[src/rtl/alu_issue_ctrl.sv]
// alu_issue_ctrl: accepts one decoded ALU request at a time, drives the
// registered operands/opcode to an external ALU, waits for them to settle,
// samples the result and holds it until the consumer takes it.
// Optional feature: define ALU_ISSUE_SLT_FIX_EN to compute SLT results
// locally from the registered operands instead of trusting alu_z.
module alu_issue_ctrl #(
  parameter int SETTLE_CYCLES = 1
) (
  input  logic        clk,
  input  logic        rst_n,
  input  logic        req_valid,
  output logic        req_ready,
  input  logic [1:0]  req_aluop,
  input  logic [2:0]  req_funct3,
  input  logic        req_funct7_5,
  input  logic [31:0] req_a,
  input  logic [31:0] req_b,
  output logic [2:0]  alu_op,
  output logic [31:0] alu_a,
  output logic [31:0] alu_b,
  input  logic [31:0] alu_z,
  input  logic        alu_ex,
  output logic        resp_valid,
  input  logic        resp_ready,
  output logic [31:0] resp_data,
  output logic        resp_zero,
  output logic        resp_err
);

  typedef enum logic [1:0] {IDLE, DRIVE, RESP} state_t;

  localparam logic [2:0] OP_AND = 3'b000;
  localparam logic [2:0] OP_OR  = 3'b001;
  localparam logic [2:0] OP_ADD = 3'b010;
  localparam logic [2:0] OP_SUB = 3'b110;
  localparam logic [2:0] OP_SLT = 3'b111;

  localparam logic [1:0] CNT_INIT = 2'(SETTLE_CYCLES - 1);

  state_t      state;
  logic [1:0]  settle_cnt;
  logic        settle_done;
  logic [2:0]  dec_op;
  logic        dec_legal;
  logic [31:0] sample_data;

  // Translate the request class and funct fields into an ALU opcode.
  always_comb begin
    dec_op    = OP_ADD;
    dec_legal = 1'b1;
    case (req_aluop)
      2'b00: dec_op = OP_ADD;
      2'b01: dec_op = OP_SUB;
      default: begin
        case (req_funct3)
          3'b111: dec_op = OP_AND;
          3'b110: dec_op = OP_OR;
          3'b010: dec_op = OP_SLT;
          3'b000: dec_op = (req_aluop == 2'b10 && req_funct7_5) ? OP_SUB : OP_ADD;
          default: dec_legal = 1'b0;
        endcase
      end
    endcase
  end

  // Choose what gets captured as the response when the ALU has settled.
  always_comb begin
    sample_data = alu_z;
`ifdef ALU_ISSUE_SLT_FIX_EN
    if (alu_op == OP_SLT) begin
      sample_data = {31'b0, ($signed(alu_a) < $signed(alu_b))};
    end
`endif
  end

  assign resp_zero = (resp_data == 32'd0);

  // Issue FSM: accept in IDLE, hold operands through DRIVE, present in RESP.
  // After the settle counter reaches zero one further cycle is spent so the
  // result is captured SETTLE_CYCLES+1 edges after the accept.
  always_ff @(posedge clk) begin
    if (!rst_n) begin
      state       <= IDLE;
      req_ready   <= 1'b1;
      resp_valid  <= 1'b0;
      alu_op      <= 3'b000;
      alu_a       <= 32'd0;
      alu_b       <= 32'd0;
      resp_data   <= 32'd0;
      resp_err    <= 1'b0;
      settle_cnt  <= 2'd0;
      settle_done <= 1'b0;
    end else begin
      case (state)
        IDLE: begin
          if (req_valid) begin
            req_ready <= 1'b0;
            if (dec_legal) begin
              alu_op      <= dec_op;
              alu_a       <= req_a;
              alu_b       <= req_b;
              settle_cnt  <= CNT_INIT;
              settle_done <= 1'b0;
              state       <= DRIVE;
            end else begin
              resp_data  <= 32'd0;
              resp_err   <= 1'b1;
              resp_valid <= 1'b1;
              state      <= RESP;
            end
          end
        end
        DRIVE: begin
          if (settle_done) begin
            resp_data   <= sample_data;
            resp_err    <= alu_ex;
            resp_valid  <= 1'b1;
            settle_done <= 1'b0;
            state       <= RESP;
          end else if (settle_cnt == 2'd0) begin
            settle_done <= 1'b1;
          end else begin
            settle_cnt <= settle_cnt - 2'd1;
          end
        end
        RESP: begin
          if (resp_ready) begin
            resp_valid <= 1'b0;
            req_ready  <= 1'b1;
            state      <= IDLE;
          end
        end
        default: begin
          resp_valid <= 1'b0;
          req_ready  <= 1'b1;
          state      <= IDLE;
        end
      endcase
    end
  end

endmodule

[config.mk]
export PLATFORM = asap7
export DESIGN_NAME = alu_issue_ctrl
export DESIGN_NICKNAME = d
export VERILOG_FILES = /design/src/rtl/alu_issue_ctrl.sv
export SDC_FILE = /design/constraint.sdc
export NUM_CORES = 1
export LEC_CHECK = 0
export BUFFER_PORTS_ARGS = -buffer_cell BUFx4_ASAP7_75t_R
export CAP_MARGIN = 0
export CORE_ASPECT_RATIO = 1.5
export CORE_MARGIN = 1
export CORE_UTILIZATION = 50
export CORNER = WC
export DETAILED_ROUTE_END_ITERATION = 7
export PLACE_DENSITY = 0.8
export SLEW_MARGIN = 20
export SYNTH_ARGS = -nofsm -noshare
export SYNTH_HDL_FRONTEND = slang
export SYNTH_SLANG_ARGS = --single-unit
[constraint.sdc]
# times in ps, capacitances in fF
create_clock -name clk -period 515 [get_ports clk]
set_input_delay 51.5 -clock clk [delete_from_list [all_inputs] [get_ports clk]]
set_output_delay 51.5 -clock clk [all_outputs]
set_load 0.5 [all_outputs]
[Yosys cells after proc, flatten, opt, wreduce, memory -nomap -nowiden]
Cells that the tools add are included.
Operators by class
  bitwise operators: 1
  reductions and logical operators: 16
  equality and inequality tests: 14
  add/sub/neg operators: 1
  muxes and demuxes: 34
Operator list (count)
  32-bit 2-to-1 mux: 3
  32-bit one-hot mux with 2 select lines: 1
  32-bit logical NOT: 1
  2-bit 2-to-1 mux: 8
  2-bit inequality test (second input constant): 7
  1-bit 2-to-1 mux: 13
  3-bit one-hot mux with 4 select lines: 1
  3-bit AND reduction: 4
  4-bit AND reduction: 2
  3-bit equality test (second input constant): 2
  2-bit logical NOT: 3
  1-bit one-hot mux with 3 select lines: 2
  2-bit one-hot mux with 3 select lines: 1
  3-bit one-hot mux with 2 select lines: 1
  5-bit AND reduction: 1
  2-bit by 1-bit equality test with 1-bit output (second input constant): 2
  2-bit equality test (second input constant): 2
  1-bit one-hot mux with 2 select lines: 2
  2-bit one-hot mux with 2 select lines: 1
  4-bit OR reduction: 1
  3-bit by 2-bit equality test with 1-bit output (second input constant): 1
  3-bit logical NOT: 1
  3-bit 2-to-1 mux: 1
  2-bit nonzero test: 1
  4 further kinds: 4
Storage, ports and cells
  flip-flop bits (word level): 107
  input bits: 107

[Logic depth before layout (Yosys ltp)]
Gate-level depths: netlist of the first run.
  depth after elaboration: 7
  gate-level depth with buffers: 8
  depth with buffers taken out: 5

[Worst setup path before layout of the first run]
No wires, ideal clock.
  path type: reg2reg
  start: reg state[0]
  end: reg resp_err
  path slack: 130.3 ps
  arrival: 376.4 ps
  period minus slack after synthesis: 384.7 ps
  data required time: 506.8 ps
  stages on the path, launching flop included: 7
  cells stage by stage: DFFHQNx1 > AND3x4 > OA211x2 > BUFx6f > OR3x1 > OA211x2 > BUFx3
On the way
  word-level cells in the longest chain between the ends: 3
Ends and longest elaborated chain
  start, declared: line 40  | state_t state;
  start signal, assigned: line 83  | state <= IDLE;
  start signal, assigned: line 104  | state <= DRIVE;
  start signal, assigned: line 109  | state <= RESP;
  2-bit by 1-bit equality test with 1-bit output or 2-bit logical NOT (tied branches): line 94  | case (state)
  2-bit inequality test (no source line) or 2-bit nonzero test (tied branches)
  4-bit AND reduction (no source line)
  end signal, assigned: line 116  | resp_err <= alu_ex;
  end, declared: line 27  | output logic resp_err
Several ways; a longest one is shown, not always the timed one.
A chain may end at the register's enable or synchronous reset.

[Worst setup path in the final report of the first run]
Ends and elaborated chain as after synthesis.

==> out/metrics.cfg, run 1 <==
[setup_path]
cpPeakStageDelay_ps = 121
critPathKind = reg2reg
cp_common_cell = OA211x2
startpoint_type = flop
r2r_start = state[0]
required_ps = 609
cpMaxStageDelayCell = DFFHQNx1
worst-path-max-fanout = 34
critical_path_buf_inv_count = 1
reg2reg_depth = 5
endpoint_kind = flop
r2r_setup_slack_ps = 36
rr_endpoint = resp_err
path_delay_family = simple AND/OR/NAND/NOR gates
path_cells = AND3x4 -> OA211x2 -> BUFx2 -> OR3x1 -> OA211x2
worstPathArrival_ps = 573

[drt]
dr.pass1.iters = 3
wl_per_cell_um = 1.97
wirelength_um = 1680
drtIter0Drc = 162
drc = 0
vias = 5674
ant_nets = 0
viasPerCell = 6.66

[sta]
drv_slew = 0
timing.hold.ws_ps = 5.10
finalCritPeriodShare_pct = 93.1
setup_violations = 0
fin_crit_ps = 479
fmax_mhz = 2090
slew_headroom_pct = 39.9
finClkSkew_ps = 7.59
tightest_slew_ps = 192
finalSetupTns_ps = 0
rsz0062_at_grt = false
finalHoldViolCount = 0

[floorplan]
coreArea_um2 = 143
initial_core_util_pct = 51.3
die_w_um = 11.9
pin_count = 210
die_y_um = 16.8
dieArea_um2 = 200
num_rows = 54

[cells_and_area]
postLayoutCoreUtil_pct = 64.6
synthToLayoutAreaGrowth_pct = 26.0
antennaDiodeCount = 0
fin_nets = 846
drive_above_1_share_pct = 52.4

[synthesis]
synth_top_area_share_pct = 42.5
synthSimpleGateAreaFrac_pct = 8.43
synth_cell_types = 25
syn_area_um2 = 73.5
synth_comb_area_leader = compound AO/OA/AOI/OAI gates
synth_fp_nets = 723
ys_ff_latch = 107
yosys_warnings = 1
synth-adder-area-share_pct = 0
synth.avg_cell_area_um2 = 0.119
yosysTopAreaCell = DFFHQNx1
syn_inst = 616
synth_compound_gate_area_share_pct = 30.5
ys_top_cells_by_area = DFFHQNx1, OA211x2, AO21x1
synth-xor-area-share_pct = 0
ys_seq_area_share_pct = 42.5

[cts]
clk_latency_ps = 97
numCtsBuffers = 9
ctsResizeCount = 0
cts_num_sinks = 107
cts_tree = done
ctsHtreeMaxLevel = 3
postCtsSetupBuffers = 0
cts_root_buf = BUFx4
cts_hold_buf = 1
clockBufferDepth = 2
path_clk_slew_ps = 51

[grt]
grt_max_degree = 79
grt_pass1_wl_um = 2640
grt_pass1_vias = 5505
grtUsageTotal_pct = 10.1
gr-total-overflow = 0

[min_path]
hp-start = req_b[15]
min_path_type = in2reg
hold-path-endpoint = alu_b[15]
hold_path_depth = 2

[placed_design]
gp_congestion = 0.573
dp_hpwl_um = 1280
io_buffer_count = 209

[status]
status = finished, final reports clean

[power_and_ir_drop]
seq_power_share_pct = 48.4
p_leak_uw = 1.40
p_int_uw = 336
switching_share_pct = 25.7
power.switching_uw = 117
peakVddDrop_mv = 2.31
powerDensity_nw_per_um2 = 4900
pwr-share-clk_pct = 26.1
p_comb_share_pct = 25.5

[run]
cap_violations = 0

==> layout make-up <==
cell class,count,area (µm²)
repair buffers,226,22.7
multi-input cells,283,28.6
inverters,112,4.91
flip-flops and latches,107,31.2
well taps,108,3.15
clock buffers,12,1.59
clock inverters,4,0.467
fillers,721,50.7
==> power groups by stage <==
| stage | Clock, µW | Combinational (µW) | Sequential, µW |
|---|---|---|---|
| after global routing | 124 | 121 | 220 |
| after global placement | 0 | 114 | 228 |
| after CTS | 120 | 116 | 220 |
| after detailed placement | 0 | 115 | 228 |
| after floorplan | 0 | 80.6 | 228 |
| final | 118 | 116 | 220 |
==> Yosys cell counts <==
cell      number
OA211x2      103
AND2x2        39
NOR2x1         1
AND3x4         1
BUFx2         99
NAND2x1        6
AO221x1        1
AO22x2         1
AOI21x1        2
INVx2          1
OA21x2         1
AND5x1         5
DFFHQNx1     107
AO32x1         2
AOI211x1       1
BUFx6f         4
INVx1        111
AND3x1         3
NOR2x2         1
AO21x1       103
OAI21x1        3
AND4x1         7
BUFx3         11
OR2x2          1
OR3x1          2
==> logic make-up after synthesis <==
kind of cell / count (synthesis)
flops: 107
compound gates: 217
buf+inv: 226
simple gates: 66
==> cell usage in the layout (no fill, tap or decap), types with 3 or more instances in the layout <==
cell        n
AND2x2     39
AND3x1      3
AND4x1      7
AND5x1      5
AO21x1    103
BUFx2      14
BUFx4     218
DFFHQNx1  107
INVx1     111
INVx6       4
NAND2x1     6
OA211x2   103
OAI21x1     3
==> through the flow <==
step	total power (µW)	setup slack [ps]	cells	area [µm²]
after floorplan	308	130	616	73.5
after global placement	342	53.5	831	90.2
after detailed placement	343	48.1	831	90.2
after CTS	455	36.6	848	92.3
after global routing	466	24.0	852	92.6
final	454	35.6	852	92.6
==> routing by layer <==
metal / vias to the layer above / routed length (µm) / global-route usage [%]
M1: 2234 / - / -
M2: 2943 / 572 / 20.0
M3: 387 / 809 / 20.2
M4: 110 / 211 / 6.11
M5: 0 / 86 / 3.56
M6: 0 / 0 / 0
M7: - / 0 / 0
==> worst max-delay path by stage <==
stage	startpoint	to	slack [ps]	cells after the start
floorplan	state[0]	resp_err	130	6
global placement	state[0]	resp_err	54	5
detailed placement	state[0]	resp_err	48	5
CTS	state[0]	resp_err	37	5
global route	state[0]	resp_data[26]	24	5
finish	state[0]	resp_err	36	5
==> registers in the layout, summed over array words and instances, names as in the netlist, 2 cells and up <==
name	cells
alu_op	3
alu_b	32
settle_cnt	2
resp_data	32
alu_a	32
state	2
(Power assumes the default switching activity.)
==> inputs of run 2 (changes only) <==
--- a/config.mk
+++ b/config.mk
@@ -15,3 +15,3 @@
 export PLACE_DENSITY = 0.8
-export SLEW_MARGIN = 20
+export SLEW_MARGIN = 5
 export SYNTH_ARGS = -nofsm -noshare
==> constraint.sdc (replaced) <==
# times in ps, capacitances in fF
create_clock -name clk -period 515 [get_ports clk]
set_input_delay 25.75 -clock clk [delete_from_list [all_inputs] [get_ports clk]]
set_output_delay 25.75 -clock clk [all_outputs]
set_load 0.5 [all_outputs]
==> run 2 against run 1 <==
  * Setup slack got worse by 9.6 ps
  * Final area increased by 5.9%
  * Utilization up 3.8 points
  * Count of clock-buffer cells in the layout unchanged
  * Critical path type unchanged
  * Largest cell class unchanged
==> out/metrics.cfg, run 2 (synthesized netlist as in run 1, its figures left out) <==
[floorplan]
coreArea_um2 = 143  ; unchanged
die_y_um = 16.8  ; unchanged
die_w_um = 11.9  ; unchanged
initial_core_util_pct = 51.3  ; unchanged
num_rows = 54  ; unchanged
dieArea_um2 = 200  ; unchanged
pin_count = 210  ; unchanged

[cells_and_area]
reg_top3 = alu_a (32), alu_b (32), resp_data (32)
final_common_cell = BUFx4
fin_nets = 918  ; +8.5%
synthToLayoutAreaGrowth_pct = 33.4
seqCellArea_um2 = 31.2  ; unchanged
multi_input_area_um2 = 28.6  ; unchanged
nFillCells = 719  ; -0.28%
drive_above_1_share_pct = 56.6  ; +4.2 points
antennaDiodeCount = 0  ; unchanged
layout_common_cells = BUFx4, INVx1, DFFHQNx1, OA211x2, AO21x1
fin_area_um2 = 98.0  ; +5.9%

[power_and_ir_drop]
powerDensity_nw_per_um2 = 4760  ; -2.9%
pwr-share-clk_pct = 26.1  ; about the same
p_leak_uw = 1.48  ; +5.3%
peakVddDrop_mv = 1.95  ; -16%
switching_share_pct = 25.7  ; about the same
seq_power_share_pct = 47.1  ; -1.3 points
p_comb_share_pct = 26.8  ; +1.3 points
p_int_uw = 345  ; +2.7%
power.switching_uw = 120  ; +2.8%

[sta]
setup_ws_ps = 26.1  ; -9.59 ps
drv_slew = 0  ; unchanged
finalSetupTns_ps = 0  ; unchanged
slew_headroom_pct = 36.3  ; -3.6 points
finalHoldViolCount = 0  ; unchanged
tightest_slew_ps = 204  ; +11.5 ps
finClkSkew_ps = 6.35  ; -1.23 ps
timing.hold.ws_ps = 5.00  ; -0.0954 ps
rsz0062_at_grt = false
fmax_mhz = 2050  ; -2.0%
fin_crit_ps = 489  ; +9.59 ps
setup_violations = 0  ; unchanged
finalCritPeriodShare_pct = 94.9  ; +1.9 points

[setup_path]
endpoint_kind = flop
worst-path-max-fanout = 34  ; unchanged
rr_endpoint = resp_err
r2r_start = state[0]
cp-startpoint = state[0]
worstPathArrival_ps = 583  ; +10 ps
reg2reg_depth = 5  ; unchanged
required_ps = 609  ; about the same
startpoint_type = flop
critPathKind = reg2reg
r2r_setup_slack_ps = 26  ; -10 ps
endpoint = resp_err

[drt]
wirelength_um = 1850  ; +10%
dr.pass1.iters = 4  ; +1
wl_per_cell_um = 2.00  ; +1.6%
drc = 0  ; unchanged
vias = 6128  ; +8.0%
viasPerCell = 6.63  ; -0.41%
ant_nets = 0  ; unchanged
drtIter0Drc = 197  ; +22%

[placed_design]
placed_area_um2 = 90.2  ; about the same
gp_congestion = 0.587  ; +2.4%
pre_cts_slack_ps = 46.4  ; -1.70 ps
io_buffer_count = 209  ; unchanged
dp_hpwl_um = 1300  ; +2.0%

[run]
cap_violations = 0  ; unchanged

[min_path]
min_path_type = in2reg

[grt]
grtUsageTotal_pct = 11.0  ; +0.84 points
grt_max_degree = 58  ; -27%
grt_pass1_vias = 5997  ; +8.9%
grt_pass1_wl_um = 2840  ; +7.6%
gr-total-overflow = 0  ; unchanged

[status]
status = finished, final reports clean

[cts]
ctsHtreeMaxLevel = 3  ; unchanged
cts_tree = done
cts_num_sinks = 107  ; unchanged
clockBufferDepth = 2  ; unchanged
clk_latency_ps = 97  ; about the same
path_clk_slew_ps = 48  ; -3 ps
numCtsBuffers = 9  ; unchanged
cts_root_buf = BUFx4

-- run 2: area by class of cell --
type / count / share of cell area (%)
well taps: 108 / 3.21
flip-flops and latches: 107 / 31.8
clock buffers: 12 / 1.71
clock inverters: 4 / 0.461
repair buffers: 298 / 28.6
multi-input cells: 283 / 29.2
inverters: 112 / 5.01
-- run 2: timing repair --
action / 4_1_cts / 5_1_grt
gates resized for setup: 0 / 0
setup buffers: 0 / 0
hold buffers: 70 / 8
hold endpoints to repair: 68 / 8
-- run 2: metal layers --
layer	GRT usage (%)	routed length, µm	up-vias
M5	3.84	96	2
M4	5.95	238	118
M6	0	0	0
M7	0	0	-
M2	20.6	580	3179
M1	-	-	2378
M3	23.1	934	451
-- run 2: worst max-delay path, stage by stage (launching register included) --
cell and delay (ps):
DFFHQNx1 122, AND3x4 81, OA211x2 72, BUFx2 78
OR3x1 63, OA211x2 55
-- run 2: worst min-delay path by stage --
stage	startpoint	end	slack (ps)	cells past startpoint
after floorplan	resp_ready	state[1]	43	2
after CTS	req_aluop[1]	alu_op[1]	3	3
after detailed placement	resp_ready	state[1]	84	3
after global routing	req_b[12]	alu_b[12]	0.1	3
final	req_aluop[1]	alu_op[1]	5	3
after global placement	resp_ready	state[1]	82	3
-- run 2: stage by stage --
step           total power [µW]  instances  util, %
2_1_floorplan               308        616        -
3_3_place_gp                342        830     63.0
3_5_place_dp                344        830     63.0
4_1_cts                     466        916     68.0
5_1_grt                     478        924     68.4
6_report                    466        924     68.4
-- run 2: power groups by stage --
stage               Sequential [µW]  Combinational (µW)  Clock (µW)
global route                    221                 130         127
finish                          220                 125         122
global placement                228                 114           0
detailed placement              228                 116           0
floorplan                       228                80.6           0
CTS                             220                 123         123
==> inputs of run 3 (changes only) <==
CAP_MARGIN = 20   (was 0)
clock period = 474 ps   (was 515 ps; I/O delays follow)
==> run 3 against run 2 <==
  * Sequential power grew 9%
  * Sequential share of layout area down 0.080 points
  * Final area increased by 0.25%
  * Maximum frequency up 8.1%
  * Clock power up 27%
  * Wire length decreased by 3.4%
  * Utilization rose by 0.17 points
  * Hold slack improved by 2.6 ps
  * Clock skew decreased by 0.54 ps
  * Critical path depth is the same
==> out/metrics.cfg, run 3 (synthesized netlist as in run 1, its figures left out) <==
[status]
status = finished, final reports clean

[cells_and_area]
drive_above_1_share_pct = 56.5  ; -0.16 points
synthToLayoutAreaGrowth_pct = 33.7
final_common_cell = BUFx4
multi_input_area_um2 = 28.6  ; unchanged
antennaDiodeCount = 0  ; unchanged
layout_common_cells = BUFx4, INVx1, DFFHQNx1, OA211x2, AO21x1
fin_nets = 916  ; -0.22%
reg_top3 = alu_a (32), alu_b (32), resp_data (32)
seqCellArea_um2 = 31.2  ; unchanged
nFillCells = 723  ; +0.56%

[sta]
slew_headroom_pct = 21.3  ; -15 points
finClkSkew_ps = 5.81  ; -0.537 ps
fmax_mhz = 2210  ; +8.1%
setup_violations = 0  ; unchanged
fin_crit_ps = 452  ; -36.7 ps
finalSetupTns_ps = 0  ; unchanged
timing.hold.ws_ps = 7.61  ; +2.61 ps
drv_slew = 0  ; unchanged
finalCritPeriodShare_pct = 95.4  ; +0.47 points
finalHoldViolCount = 0  ; unchanged
tightest_slew_ps = 252  ; +48.1 ps
rsz0062_at_grt = false

[floorplan]
die_w_um = 11.9  ; unchanged
initial_core_util_pct = 51.3  ; unchanged
dieArea_um2 = 200  ; unchanged
die_y_um = 16.8  ; unchanged
coreArea_um2 = 143  ; unchanged
pin_count = 210  ; unchanged
num_rows = 54  ; unchanged

[grt]
gr-total-overflow = 0  ; unchanged
grt_pass1_vias = 5975  ; -0.37%
grtUsageTotal_pct = 10.7  ; -0.26 points
grt_use_m4_pct = 6.01  ; +0.061 points
grt_pass1_wl_um = 2790  ; -2.0%
m2_usage_pct = 20.3  ; -0.34 points
grt_max_degree = 79  ; +36%
grt-busiest-layer = M3
grt_util_m3_pct = 22.3  ; -0.78 points

[min_path]
hold-path-endpoint = alu_b[16]
hold_path_depth = 3  ; unchanged
hp-start = req_b[16]
min_path_type = in2reg

[setup_path]
reg2reg_depth = 5  ; unchanged
worst-path-max-fanout = 67  ; +97%
worstPathArrival_ps = 527  ; -56 ps
startpoint_type = flop
critPathKind = reg2reg
r2r_setup_slack_ps = 22  ; -4 ps
rr_endpoint = alu_op[0]
endpoint_kind = flop
required_ps = 549  ; -60 ps
r2r_start = state[0]

[power_and_ir_drop]
power.switching_uw = 123  ; +2.4%
peakVddDrop_mv = 2.33  ; +20%
p_int_uw = 404  ; +17%
switching_share_pct = 23.2  ; -2.5 points
powerDensity_nw_per_um2 = 5380  ; +13%
p_leak_uw = 1.48  ; +0.60%
p_comb_share_pct = 25.5  ; -1.3 points
seq_power_share_pct = 45.2  ; -1.9 points
pwr-share-clk_pct = 29.3  ; +3.2 points

[run]
cap_violations = 0  ; unchanged

[cts]
path_clk_slew_ps = 48  ; about the same
cts_root_buf = BUFx4
clk_latency_ps = 95  ; -2 ps
clockBufferDepth = 2  ; unchanged
numCtsBuffers = 9  ; unchanged
cts_tree = done
cts_num_sinks = 107  ; unchanged
ctsResizeCount = 0  ; unchanged
ctsHtreeMaxLevel = 3  ; unchanged

[drt]
drc = 0  ; unchanged
wirelength_um = 1790  ; -3.4%
vias = 5971  ; -2.6%
drtIter0Drc = 145  ; -26%
viasPerCell = 6.48  ; -2.2%
ant_nets = 0  ; unchanged
wl_per_cell_um = 1.94  ; -3.0%
dr.pass1.iters = 4  ; unchanged

[placed_design]
io_buffer_count = 209  ; unchanged
gp_congestion = 0.564  ; -4.0%
dp_hpwl_um = 1260  ; -3.2%

-- run 3: cell count changes in the layout (fill, tap and decap cells not counted) --
| cell | before | now |
|---|---|---|
| BUFx3 | 1 | 4 |
| INVx6 | 3 | 0 |
| BUFx2 | 85 | 83 |
| BUFx24 | 1 | 3 |
| BUFx6f | 2 | 0 |
| INVx5 | 1 | 0 |
-- run 3: power groups by stage --
stage	clock network, µW	registers [µW]	logic [µW]
2_1_floorplan	0	247	87.5
3_3_place_gp	0	248	124
3_5_place_dp	0	248	125
4_1_cts	156	239	134
5_1_grt	162	239	141
6_report	155	239	135
-- run 3: metrics by stage --
stage | utilization, % | cells | cell area (µm²) | power (µW) | setup slack, ps
4_1_cts | 68.4 | 918 | 98.1 | 529 | 16.8
6_report | 68.6 | 921 | 98.3 | 528 | 21.7
2_1_floorplan | - | 616 | 73.5 | 335 | 89.3
5_1_grt | 68.6 | 921 | 98.3 | 542 | 5.65
3_3_place_gp | 62.9 | 830 | 90.1 | 371 | 50.4
3_5_place_dp | 62.9 | 830 | 90.1 | 373 | 43.5
-- run 3: critical path: stages (launching register included) --
cell and delay, ps:
DFFHQNx1 121, AND3x4 58, BUFx3 115, AND5x1 84, BUFx2 29, AO21x1 21
-- run 3: cell type report --
type | count | share of cell area, %
Sequential cell | 107 | 31.8
Multi-Input combinational cell | 283 | 29.1
Timing Repair Buffer | 296 | 28.3
Inverter | 112 | 5.00
Tap cell | 108 | 3.20
Clock buffer | 15 | 2.67
-- run 3: timing repair --
action                                  CTS  global route
setup buffers                             0             0
hold buffers                             73             3
endpoints found under the setup margin    0             0
hold endpoints to repair                 68             3
-- run 3: per-layer routing --
metal	wire length [µm]	share of wire, %	vias to the layer above
M5	97	5.4	0
M4	243	14	114
M6	0	0	0
M2	567	32	3043
M1	-	-	2373
M3	878	49	441
M7	0	0	-
-- run 3: how the worst max path moves through the flow --
stage,from,end
final,state[0],alu_op[0]
after global routing,state[0],alu_op[0]
after CTS,state[0],alu_op[0]
after floorplan,state[0],resp_err
after detailed placement,state[0],alu_op[0]
after global placement,state[0],alu_op[0]
